**src/rtl/alu_seq_pkg.sv**
```systemverilog
// Shared opcodes, FSM state encoding and flag bit positions for the alu_seq block.
package alu_seq_pkg;

    localparam logic [3:0] OP_NOP  = 4'd0;
    localparam logic [3:0] OP_LOAD = 4'd1;
    localparam logic [3:0] OP_NOT  = 4'd2;
    localparam logic [3:0] OP_XOR  = 4'd3;
    localparam logic [3:0] OP_OR   = 4'd4;
    localparam logic [3:0] OP_AND  = 4'd5;
    localparam logic [3:0] OP_SUB  = 4'd6;
    localparam logic [3:0] OP_ADD  = 4'd7;
    localparam logic [3:0] OP_MULT = 4'd8;
    localparam logic [3:0] OP_SHL  = 4'd9;
    localparam logic [3:0] OP_SHR  = 4'd10;

    typedef enum logic [1:0] {
        ST_OFF  = 2'd0,
        ST_IDLE = 2'd1,
        ST_MUL  = 2'd2
    } state_t;

    // flags output is packed as {Z,N,C,V}
    localparam int FLG_Z = 3;
    localparam int FLG_N = 2;
    localparam int FLG_C = 1;
    localparam int FLG_V = 0;

endpackage

```
**src/rtl/alu_seq_mult.sv**
```systemverilog
// Iterative shift-add unsigned multiplier: N steps after start, done_o marks the final step
// and lo_o/hi_o carry the completed product during that cycle. abort_i drops a run silently.
module seq_mult #(
    parameter int N = 8
) (
    input  logic         clk,
    input  logic         rst_n,
    input  logic         start_i,
    input  logic         abort_i,
    input  logic [N-1:0] a_i,
    input  logic [N-1:0] b_i,
    output logic         done_o,
    output logic [N-1:0] lo_o,
    output logic [N-1:0] hi_o
);

    localparam int CW = (N > 1) ? $clog2(N) : 1;

    logic [2*N-1:0] mcand_q;
    logic [2*N-1:0] prod_q;
    logic [2*N-1:0] prod_d;
    logic [N-1:0]   mplier_q;
    logic [CW-1:0]  cnt_q;
    logic           run_q;

    assign prod_d = prod_q + (mplier_q[0] ? mcand_q : '0);
    assign done_o = run_q && (cnt_q == CW'(N - 1));
    assign lo_o   = prod_d[N-1:0];
    assign hi_o   = prod_d[2*N-1:N];

    always_ff @(posedge clk or negedge rst_n) begin
        if (!rst_n) begin
            mcand_q  <= '0;
            prod_q   <= '0;
            mplier_q <= '0;
            cnt_q    <= '0;
            run_q    <= 1'b0;
        end else if (abort_i) begin
            run_q <= 1'b0;
        end else if (start_i) begin
            mcand_q  <= {{N{1'b0}}, a_i};
            mplier_q <= b_i;
            prod_q   <= '0;
            cnt_q    <= '0;
            run_q    <= 1'b1;
        end else if (run_q) begin
            prod_q   <= prod_d;
            mcand_q  <= mcand_q << 1;
            mplier_q <= mplier_q >> 1;
            cnt_q    <= cnt_q + 1'b1;
            if (done_o) begin
                run_q <= 1'b0;
            end
        end
    end

endmodule

```
**src/rtl/alu_seq.sv**
```systemverilog
// Multi-accumulator sequential ALU with power control and a multi-cycle multiplier.
// Define ALU_SEQ_SHIFT_EN to add SHL (opcode 9) and SHR (opcode 10).
module alu_seq
    import alu_seq_pkg::*;
#(
    parameter  int N    = 8,
    parameter  int NACC = 4,
    localparam int SELW = (NACC > 1) ? $clog2(NACC) : 1
) (
    input  logic            clk,
    input  logic            rst_n,
    input  logic            on,
    input  logic            off,
    input  logic            op_valid,
    output logic            op_ready,
    input  logic [3:0]      op,
    input  logic [SELW-1:0] acc_sel,
    input  logic [N-1:0]    in_data,
    input  logic [SELW-1:0] rd_sel,
    output logic [N-1:0]    out,
    output logic [3:0]      flags,
    output logic            busy,
    output logic            done,
    output logic            illegal,
    output logic            pwr
);

    state_t          state_q;
    logic [N-1:0]    acc_q [NACC];
    logic [N-1:0]    acc_d [NACC];
    logic [3:0]      flags_q;
    logic [3:0]      flags_d;
    logic [N-1:0]    out_q;
    logic            done_q;
    logic            illegal_q;
    logic [SELW-1:0] mul_sel_q;

    logic            go_off;
    logic            accept;
    logic            out_off_d;
    logic [N-1:0]    opa;
    logic [N:0]      sum_w;
    logic [N:0]      diff_w;
    logic [N-1:0]    alu_res;
    logic            alu_c;
    logic            alu_v;
    logic            alu_wr;
    logic            alu_fwr;
    logic            alu_illegal;
    logic [3:0]      alu_flags;
    logic [3:0]      mul_flags;
    logic            mul_start;
    logic            mul_done;
    logic [N-1:0]    mul_lo;
    logic [N-1:0]    mul_hi;

    // on beats off; an op is only taken in a cycle with no power request
    assign go_off    = !on && off;
    assign accept    = op_valid && (state_q == ST_IDLE) && !on && !off;
    assign out_off_d = !on && (off || (state_q == ST_OFF));
    assign mul_start = accept && (op == OP_MULT);
    assign opa       = acc_q[acc_sel];

`ifdef ALU_SEQ_SHIFT_EN
    logic [N-1:0] sh_amt;
    assign sh_amt = in_data % N'(N);
`endif

    always_comb begin
        sum_w       = {1'b0, opa} + {1'b0, in_data};
        diff_w      = {1'b0, opa} - {1'b0, in_data};
        alu_res     = opa;
        alu_c       = 1'b0;
        alu_v       = 1'b0;
        alu_wr      = 1'b0;
        alu_fwr     = 1'b0;
        alu_illegal = 1'b0;
        case (op)
            OP_NOP:  ;
            OP_LOAD: begin alu_res = in_data;       alu_wr = 1'b1; alu_fwr = 1'b1; end
            OP_NOT:  begin alu_res = ~opa;          alu_wr = 1'b1; alu_fwr = 1'b1; end
            OP_XOR:  begin alu_res = opa ^ in_data; alu_wr = 1'b1; alu_fwr = 1'b1; end
            OP_OR:   begin alu_res = opa | in_data; alu_wr = 1'b1; alu_fwr = 1'b1; end
            OP_AND:  begin alu_res = opa & in_data; alu_wr = 1'b1; alu_fwr = 1'b1; end
            OP_SUB: begin
                alu_res = diff_w[N-1:0];
                alu_c   = diff_w[N];
                alu_v   = (opa[N-1] != in_data[N-1]) && (diff_w[N-1] != opa[N-1]);
                alu_wr  = 1'b1;
                alu_fwr = 1'b1;
            end
            OP_ADD: begin
                alu_res = sum_w[N-1:0];
                alu_c   = sum_w[N];
                alu_v   = (opa[N-1] == in_data[N-1]) && (sum_w[N-1] != opa[N-1]);
                alu_wr  = 1'b1;
                alu_fwr = 1'b1;
            end
            OP_MULT: ;
`ifdef ALU_SEQ_SHIFT_EN
            // the extra bit on each side catches the last bit shifted out
            OP_SHL: begin {alu_c, alu_res} = {1'b0, opa} << sh_amt; alu_wr = 1'b1; alu_fwr = 1'b1; end
            OP_SHR: begin {alu_res, alu_c} = {opa, 1'b0} >> sh_amt; alu_wr = 1'b1; alu_fwr = 1'b1; end
`endif
            default: alu_illegal = 1'b1;
        endcase
        alu_flags        = '0;
        alu_flags[FLG_Z] = (alu_res == '0);
        alu_flags[FLG_N] = alu_res[N-1];
        alu_flags[FLG_C] = alu_c;
        alu_flags[FLG_V] = alu_v;
    end

    always_comb begin
        mul_flags        = '0;
        mul_flags[FLG_Z] = (mul_lo == '0);
        mul_flags[FLG_N] = mul_lo[N-1];
        mul_flags[FLG_C] = |mul_hi;
        mul_flags[FLG_V] = |mul_hi;
    end

    seq_mult #(.N(N)) u_mult (
        .clk     (clk),
        .rst_n   (rst_n),
        .start_i (mul_start),
        .abort_i (go_off),
        .a_i     (opa),
        .b_i     (in_data),
        .done_o  (mul_done),
        .lo_o    (mul_lo),
        .hi_o    (mul_hi)
    );

    always_comb begin
        acc_d   = acc_q;
        flags_d = flags_q;
        if (go_off) begin
            for (int i = 0; i < NACC; i++) begin
                acc_d[i] = '0;
            end
            flags_d = '0;
        end else if (accept) begin
            if (alu_wr) begin
                acc_d[acc_sel] = alu_res;
            end
            if (alu_fwr) begin
                flags_d = alu_flags;
            end
        end else if ((state_q == ST_MUL) && mul_done) begin
            acc_d[mul_sel_q] = mul_lo;
            flags_d          = mul_flags;
        end
    end

    always_ff @(posedge clk or negedge rst_n) begin
        if (!rst_n) begin
            for (int i = 0; i < NACC; i++) begin
                acc_q[i] <= '0;
            end
            flags_q <= '0;
            out_q   <= '0;
        end else begin
            acc_q   <= acc_d;
            flags_q <= flags_d;
            out_q   <= out_off_d ? '0 : acc_d[rd_sel];
        end
    end

    always_ff @(posedge clk or negedge rst_n) begin
        if (!rst_n) begin
            state_q   <= ST_IDLE;
            done_q    <= 1'b0;
            illegal_q <= 1'b0;
            mul_sel_q <= '0;
        end else begin
            done_q    <= 1'b0;
            illegal_q <= 1'b0;
            case (state_q)
                ST_OFF: begin
                    if (on) begin
                        state_q <= ST_IDLE;
                    end
                end
                ST_IDLE: begin
                    if (go_off) begin
                        state_q <= ST_OFF;
                    end else if (accept) begin
                        if (op == OP_MULT) begin
                            state_q   <= ST_MUL;
                            mul_sel_q <= acc_sel;
                        end else begin
                            done_q    <= 1'b1;
                            illegal_q <= alu_illegal;
                        end
                    end
                end
                ST_MUL: begin
                    if (go_off) begin
                        state_q <= ST_OFF;
                    end else if (mul_done) begin
                        state_q <= ST_IDLE;
                        done_q  <= 1'b1;
                    end
                end
                default: state_q <= ST_IDLE;
            endcase
        end
    end

    assign op_ready = (state_q == ST_IDLE);
    assign busy     = (state_q == ST_MUL);
    assign pwr      = (state_q != ST_OFF);
    assign out      = out_q;
    assign flags    = flags_q;
    assign done     = done_q;
    assign illegal  = illegal_q;

endmodule

```
**config.mk**
```make
export PLATFORM = asap7
export DESIGN_NAME = alu_seq
export DESIGN_NICKNAME = d
export VERILOG_FILES = /design/src/rtl/alu_seq_pkg.sv /design/src/rtl/alu_seq_mult.sv /design/src/rtl/alu_seq.sv
export SDC_FILE = /design/constraint.sdc
export NUM_CORES = 1
export LEC_CHECK = 0
export BUFFER_PORTS_ARGS = -buffer_cell BUFx2_ASAP7_75t_R
export CAP_MARGIN = 15
export CORE_ASPECT_RATIO = 0.8
export CORE_MARGIN = 1
export CORE_UTILIZATION = 60
export CORNER = TC
export CTS_CLUSTER_SIZE = 30
export DETAILED_ROUTE_END_ITERATION = 8
export PLACE_DENSITY_LB_ADDON = 0.08
export SYNTH_ARGS = -nofsm -noshare
export SYNTH_HDL_FRONTEND = slang
export SYNTH_SLANG_ARGS = --single-unit
```
**constraint.sdc**
```tcl
# times in ps, capacitances in fF
create_clock -name clk -period 900 [get_ports clk]
set_input_delay 135 -clock clk [delete_from_list [all_inputs] [get_ports clk]]
set_output_delay 135 -clock clk [all_outputs]
set_load 2 [all_outputs]
```
==> summary.txt, run 1 <==
Run status
  – Status: complete, no violations

Layout
  – # nets final: 1139
  – Layout Utilization: 64.1%
  – Layout cell share with drive strength beyond 1: 31.6%
  – Design Area, Final: 136 µm²
  – Ant diodes: 0
  – Area Growth Syn to Fin: 4.91%

Place
  – DP Area: 134 µm²
  – Dpl ws: 135 ps
  – IO Port Bufs: 37
  – RePlAce Congestion: 0.623
  – DPL Wire Length: 2290 µm

Timing
  – Clock period minus worst slack: 707 ps
  – Slew Limit Headroom: 27.0%
  – Worst-Margin Slew: 234 ps
  – Final period utilization: 78.6%
  – RSZ-0062 raised after global routing: no
  – Final WS setup: 193 ps
  – Min Hold Slack: 53.8 ps
  – Final Skew: 6.41 ps
  – Setup TNS: 0 ps
  – F_max: 1410 MHz
  – Max Slew Vio Count: 0
  – Final Hold Fails: 0
  – Final Setup Violations: 0

Synth
  – Synth top area share: 27.5%
  – Sequential area share after synthesis: 27.5%
  – Flops & latches, synth: 94
  – Post-synth top area cell: DFFASRHQNx1
  – Mapped Area: 130 µm²
  – Ys Warns: 1
  – Area contributors post-synth: DFFASRHQNx1, AO21x1, OA211x2, NAND2x1, OR3x1
  – Post-synth top flop: DFFASRHQNx1
  – Synth cell count leaders: AO21x1, DFFASRHQNx1, INVx1, NAND2x1, OA211x2
  – Synth unique cells: 47
  – Mean Syn Cell Area: 0.125 µm²
  – Ys async rst share: 100%
  – Most frequent cell after synthesis: AO21x1
  – Mapped Cells: 1035

Routing
  – Residual DRC: 0
  – Post-route antenna net violation count: 0
  – Initial DRT Pass Iterations: 4
  – Initial DRC count: 368
  – M3 wire length: 1400 µm
  – Drt total wl: 3120 µm
  – Post-DR wirelength/cell: 2.57 µm
  – Vias/cell: 8.58
  – Wire length on M4: 448 µm
  – M2 Wirelength: 1240 µm
  – Via count: 10.4k

Floorplan
  – # rows: 48
  – Num ports: 38
  – Die Y: 15.1 µm
  – Core ar.: 212 µm²
  – Die ar.: 279 µm²
  – Starting Density: 61.1%
  – Die X: 18.4 µm

Pwr
  – Leak pwr: 107 nW
  – Worst vdd ir: 1.07 mV
  – Power per cell area: 2570 nW/µm²

GRT
  – Vias in the first global route: 8644
  – GRT Util Overall: 13.3%
  – Largest net degree at the start of global routing: 66
  – GR Overflow Total: 0
  – First-pass GRT wire length: 4730 µm

Clock tree
  – Bufs on Longest Clock Path: 2
  – Number of post-CTS setup repair buffers: 0
  – Clock slew seen by the registers of the worst setup and hold paths: 32 ps
  – Root Driver: BUFx4
  – Post-CTS Hold Buffers: 0
  – CTS Sinks: 94
  – Post-CTS resize count: 0
  – CTS tree: built
  – CTS buffer count: 9
  – Worst skew pair latency: 70 ps
  – H-tree Lvls: 3

Setup path
  – Kind of critical path: input pin to flip-flop
  – Req. time, crit path: 965 ps
  – Startpoint type of the worst setup path: input pin
  – R2R Setup Slk: 306 ps
  – CP max FO: 31
  – Kind of end point of the critical path: flip-flop
  – Critical Path AT: 772 ps

Worst hold path
  – Min-delay worst type: flip-flop to flip-flop

Flow run
  – Maxcap violations: 0
## worst paths after layout
path,from,endpoint,cells past startpoint
max in group asynchronous,rst_n,out[5],2
hold reg to reg,u_mult.mcand_q[15],u_mult.mcand_q[15],1
hold / removal,u_mult.mcand_q[15],u_mult.mcand_q[15],1
min in group asynchronous,rst_n,u_mult.prod_q[14],1
setup / recovery,acc_sel[1],out[7],16
setup reg to reg,u_mult.mplier_q[0],flags[1],14
## where the power goes
| group | leakage [nW] | switching (mW) | internal, mW | total [mW] |
|---|---|---|---|---|
| Combinational | 89.7 | 0.0833 | 0.0757 | 0.159 |
| Sequential | 15.2 | 0.0172 | 0.0996 | 0.117 |
| Clock | 1.98 | 0.0493 | 0.0238 | 0.0731 |
## cells in the final DEF, fill, tap and decap left out, drive strengths merged, types with 42 or more instances in the layout
cell,instances
AO21,107
INV,100
DFFASRHQN,94
TIEHI,94
NAND2,82
OA211,72
OR3,60
OR2,59
NOR2,55
BUF,51
OA21,46
AND2,42
## cells by family after synthesis
kind of cell / after synthesis / synth area share (%)
other cells: 1 / 0.0338
simple gates: 365 / 25.4
fa+ha+maj: 18 / 2.22
flops: 94 / 27.5
xor+xnor: 29 / 3.60
buf+inv: 164 / 7.44
compound gates: 364 / 33.8
## routing by layer
metal | vias up | share of wire (%) | global-route usage [%]
M7 | - | 0 | 0
M6 | 0 | 0.032 | 0
M5 | 2 | 0.80 | 1.49
M4 | 34 | 14 | 3.61
M3 | 863 | 45 | 24.5
M2 | 5787 | 40 | 35.8
M1 | 3715 | - | -
## registers in the layout, summed over array words and instances (netlist names)
name,count
illegal,1
u_mult.mplier_q,8
mul_sel_q,2
u_mult.cnt_q,3
u_mult.mcand_q,16
u_mult.run_q,1
done,1
acc_q,32
u_mult.prod_q,16
out,8
state_q,2
flags,4
## per-stage QoR
stage                     power, mW  std cells
after floorplan               0.258       1128
after global placement        0.275       1196
after detailed placement      0.276       1196
after CTS                     0.347       1212
after global routing          0.359       1212
final                         0.349       1212
## final cells by class
cell class / instances / area, µm²
multi-input combinational: 776 / 84.2
fill: 1203 / 76.2
tap: 96 / 2.80
inverter: 95 / 4.20
timing repair buffer: 41 / 3.06
tie: 94 / 4.11
clock inverter: 6 / 0.875
sequential: 94 / 35.6
clock buffer: 10 / 0.991
## critical path, cell delays in order
cell and delay (ps):
BUFx2 52, INVx2 66, AO211x2 57, NAND2x1 28, FAx1 56, FAx1 48, INVx1 28, NAND2x1 11
OA31x2 29, MAJx2 30, AO32x1 42, AO221x1 35, AO211x2 30, OA211x2 35, OR3x1 30, AO33x2 42
No activity file was read; power rests on OpenSTA's default activity.
==> run 2, diff against run 1 <==
--- a/config.mk
+++ b/config.mk
@@ -9,7 +9,7 @@
 export CAP_MARGIN = 15
 export CORE_ASPECT_RATIO = 0.8
 export CORE_MARGIN = 1
-export CORE_UTILIZATION = 60
+export CORE_UTILIZATION = 57
 export CORNER = TC
 export CTS_CLUSTER_SIZE = 30
 export DETAILED_ROUTE_END_ITERATION = 8
==> constraint.sdc (replaced) <==
# times in ps, capacitances in fF
create_clock -name clk -period 645 [get_ports clk]
set_input_delay 96.75 -clock clk [delete_from_list [all_inputs] [get_ports clk]]
set_output_delay 96.75 -clock clk [all_outputs]
set_load 2 [all_outputs]
==> run 2 against run 1 <==
  * Clock-buffer cell count grew 1
  * Clock power grew 42%
  * First-iteration DRC count rose by 0.54%
  * Worst setup slack got worse by 130 ps
  * Global-route usage down 0.46 points
  * Utilization shrank 2.3 points
  * Total power grew 40%
  * Largest cell class unchanged
  * Highest routed layer is now M5
==> summary.txt, run 2 (synthesis gave the netlist of run 1 again) <==
Place
  – RePlAce Congestion: 0.616 (-1.0%)
  – IO Port Bufs: 37 (unchanged)
  – Post-Place Cells: 1212 (+1.3%)
  – DPL Wire Length: 2360 µm (+3.0%)

Clock tree
  – Post-CTS Hold Buffers: 0 (unchanged)
  – H-tree Lvls: 3 (unchanged)
  – CTS tree: built
  – Post-CTS resize count: 0 (unchanged)
  – CTS Sinks: 94 (unchanged)
  – Worst skew pair latency: 70 ps (about the same)
  – Number of post-CTS setup repair buffers: 0 (unchanged)
  – Bufs on Longest Clock Path: 2 (unchanged)
  – Root Driver: BUFx4
  – CTS buffer count: 9 (unchanged)
  – Clock slew seen by the registers of the worst setup and hold paths: 32 ps (about the same)

Layout
  – Area Growth Syn to Fin: 5.97%
  – Most common cell after layout, fill and taps aside: AO21x1
  – Layout cell share with drive strength beyond 1: 32.5% (+0.85 points)
  – Commonest non-fill, non-tap cells in the layout: AO21x1, DFFASRHQNx1, TIEHIx1
  – Largest regs: acc_q: 32 flops, u_mult.mcand_q: 16 flops, u_mult.prod_q: 16 flops
  – Final std cells w/o fill: 1228 (+1.3%)
  – Max reg flops: 32 (unchanged)
  – Fill cell count: 1300 (+8.1%)
  – Top reg by flops: acc_q
  – # nets final: 1153 (+1.2%)
  – Ant diodes: 0 (unchanged)

Timing
  – Slew Limit Headroom: 13.8% (-13 points)
  – Final Skew: 6.37 ps (-0.0350 ps)
  – Setup TNS: 0 ps (unchanged)
  – Min Hold Slack: 41.0 ps (-12.8 ps)
  – F_max: 1710 MHz
  – RSZ-0062 raised after global routing: no
  – Final period utilization: 90.7%
  – Max Slew Vio Count: 0 (unchanged)
  – Clock period minus worst slack: 585 ps
  – Final Setup Violations: 0 (unchanged)
  – Worst-Margin Slew: 276 ps (+42.4 ps)
  – Final Hold Fails: 0 (unchanged)

Pwr
  – Leak pwr: 109 nW (+1.9%)
  – Clk pwr share: 21.1% (+0.2 points)
  – Pint: 284 µW (+43%)
  – Switch share: 42.0% (-0.94 points)
  – Seq pwr share: 33.3% (-0.2 points)
  – Switching Power: 206 µW (+37%)
  – Power per cell area: 3570 nW/µm² (+39%)
  – Comb pwr share: 45.5% (about the same)
  – Worst vdd ir: 1.09 mV (+2.3%)

Routing
  – M2 Wirelength: 1260 µm (+1.9%)
  – Vias/cell: 8.52 (-0.74%)
  – Drt total wl: 3150 µm (+1.1%)
  – Via count: 10.5k (+0.57%)
  – Residual DRC: 0 (unchanged)
  – Post-DR wirelength/cell: 2.57 µm (-0.23%)
  – Wire length on M4: 471 µm (+5.1%)
  – Initial DRT Pass Iterations: 4 (unchanged)
  – M3 wire length: 1390 µm (-0.93%)
  – Initial DRC count: 370 (+0.54%)
  – Post-route antenna net violation count: 0 (unchanged)

Run status
  – Status: complete, no violations

Floorplan
  – Starting Density: 58.3% (-2.8 points)
  – Core ar.: 222 µm² (+4.8%)
  – Die Y: 15.5 µm (+2.3%)
  – Num ports: 38 (unchanged)
  – Die X: 18.9 µm (+2.3%)
  – # rows: 49 (+2.1%)
  – Die ar.: 292 µm² (+4.6%)

Setup path
  – Buffers & Inverters on Critical Path: 1 (-2)
  – CP cell instances: AND2x2 -> AOI211x1 -> OR3x1 -> FAx1 -> FAx1 -> INVx1 -> NAND2x1 -> OA31x2 -> MAJx2 -> AO32x1 -> AO221x1 -> AO211x2 -> OA211x2 -> OR3x1 -> AO33x2
  – Kind of end point of the critical path: flip-flop
  – Worst-path cell with the longest stage delay: DFFASRHQNx1
  – Startpoint type of the worst setup path: flip-flop
  – Req. time, crit path: 710 ps (-255 ps)
  – CP max FO: 5 (-84%)
  – Critical Path AT: 650 ps (-122 ps)
  – Kind of critical path: flip-flop to flip-flop
  – Crit-path max cell delay: 77 ps (+11 ps)
  – Family with the most delay on the worst path: compound AO/OA/AOI/OAI gates

GRT
  – Vias in the first global route: 8751 (+1.2%)
  – Largest net degree at the start of global routing: 68 (+3.0%)
  – GRT Util Overall: 12.9% (-0.46 points)
  – GR Overflow Total: 0 (unchanged)
  – First-pass GRT wire length: 4810 µm (+1.6%)

Worst hold path
  – Min-delay worst type: input pin to async pin

Flow run
  – Maxcap violations: 0 (unchanged)
[run 2: through the flow]
stage | area (µm²) | power (mW) | worst slack (ps) | util (%)
after floorplan | 134 | 0.360 | 6.19 | -
after global placement | 135 | 0.386 | 12.4 | 60.9
after detailed placement | 135 | 0.387 | 9.58 | 60.9
after CTS | 137 | 0.487 | 67.1 | 61.8
after global routing | 137 | 0.505 | 46.3 | 61.8
final | 137 | 0.490 | 59.7 | 61.8
[run 2: area by class of cell]
type                       instances  area (µm²)  area share, %
tap                               98        2.86           2.08
clock buffer                      11        1.20          0.871
tie                               94        4.11           3.00
timing repair buffer              55        4.34           3.17
clock inverter                     5       0.700          0.510
multi-input combinational        776        84.2           61.3
sequential                        94        35.6           26.0
inverter                          95        4.20           3.06
[run 2: path summary, 6_finish.rpt]
kind,from,to,slack (ps),depth (start not counted)
worst max-delay path,acc_q[0],out[7],60,15
worst min-delay path,rst_n,u_mult.mcand_q[14],41,1
worst max register to register,acc_q[0],out[7],60,15
worst min register to register,u_mult.mplier_q[3],u_mult.mplier_q[3],55,1
max in group asynchronous,rst_n,u_mult.prod_q[4],436,2
min in group clk,u_mult.mplier_q[3],u_mult.mplier_q[3],55,1
[run 2: power groups by stage]
| stage | clock, mW | sequential [mW] | combinational, mW |
|---|---|---|---|
| after floorplan | 0 | 0.155 | 0.206 |
| after global placement | 0 | 0.167 | 0.219 |
| after detailed placement | 0 | 0.167 | 0.220 |
| after CTS | 0.104 | 0.163 | 0.221 |
| after global routing | 0.108 | 0.164 | 0.233 |
| final | 0.104 | 0.163 | 0.223 |
[run 2: metal layers]
layer  GRT usage (%)  vias to the layer above  part of all wire (%)
M1                 -                     3743                     -
M2              34.7                     5813                    40
M3              23.2                      874                    44
M4              4.16                       30                    15
M5              1.22                        0                  0.89
M6                 0                        0                     0
M7                 0                        -                     0
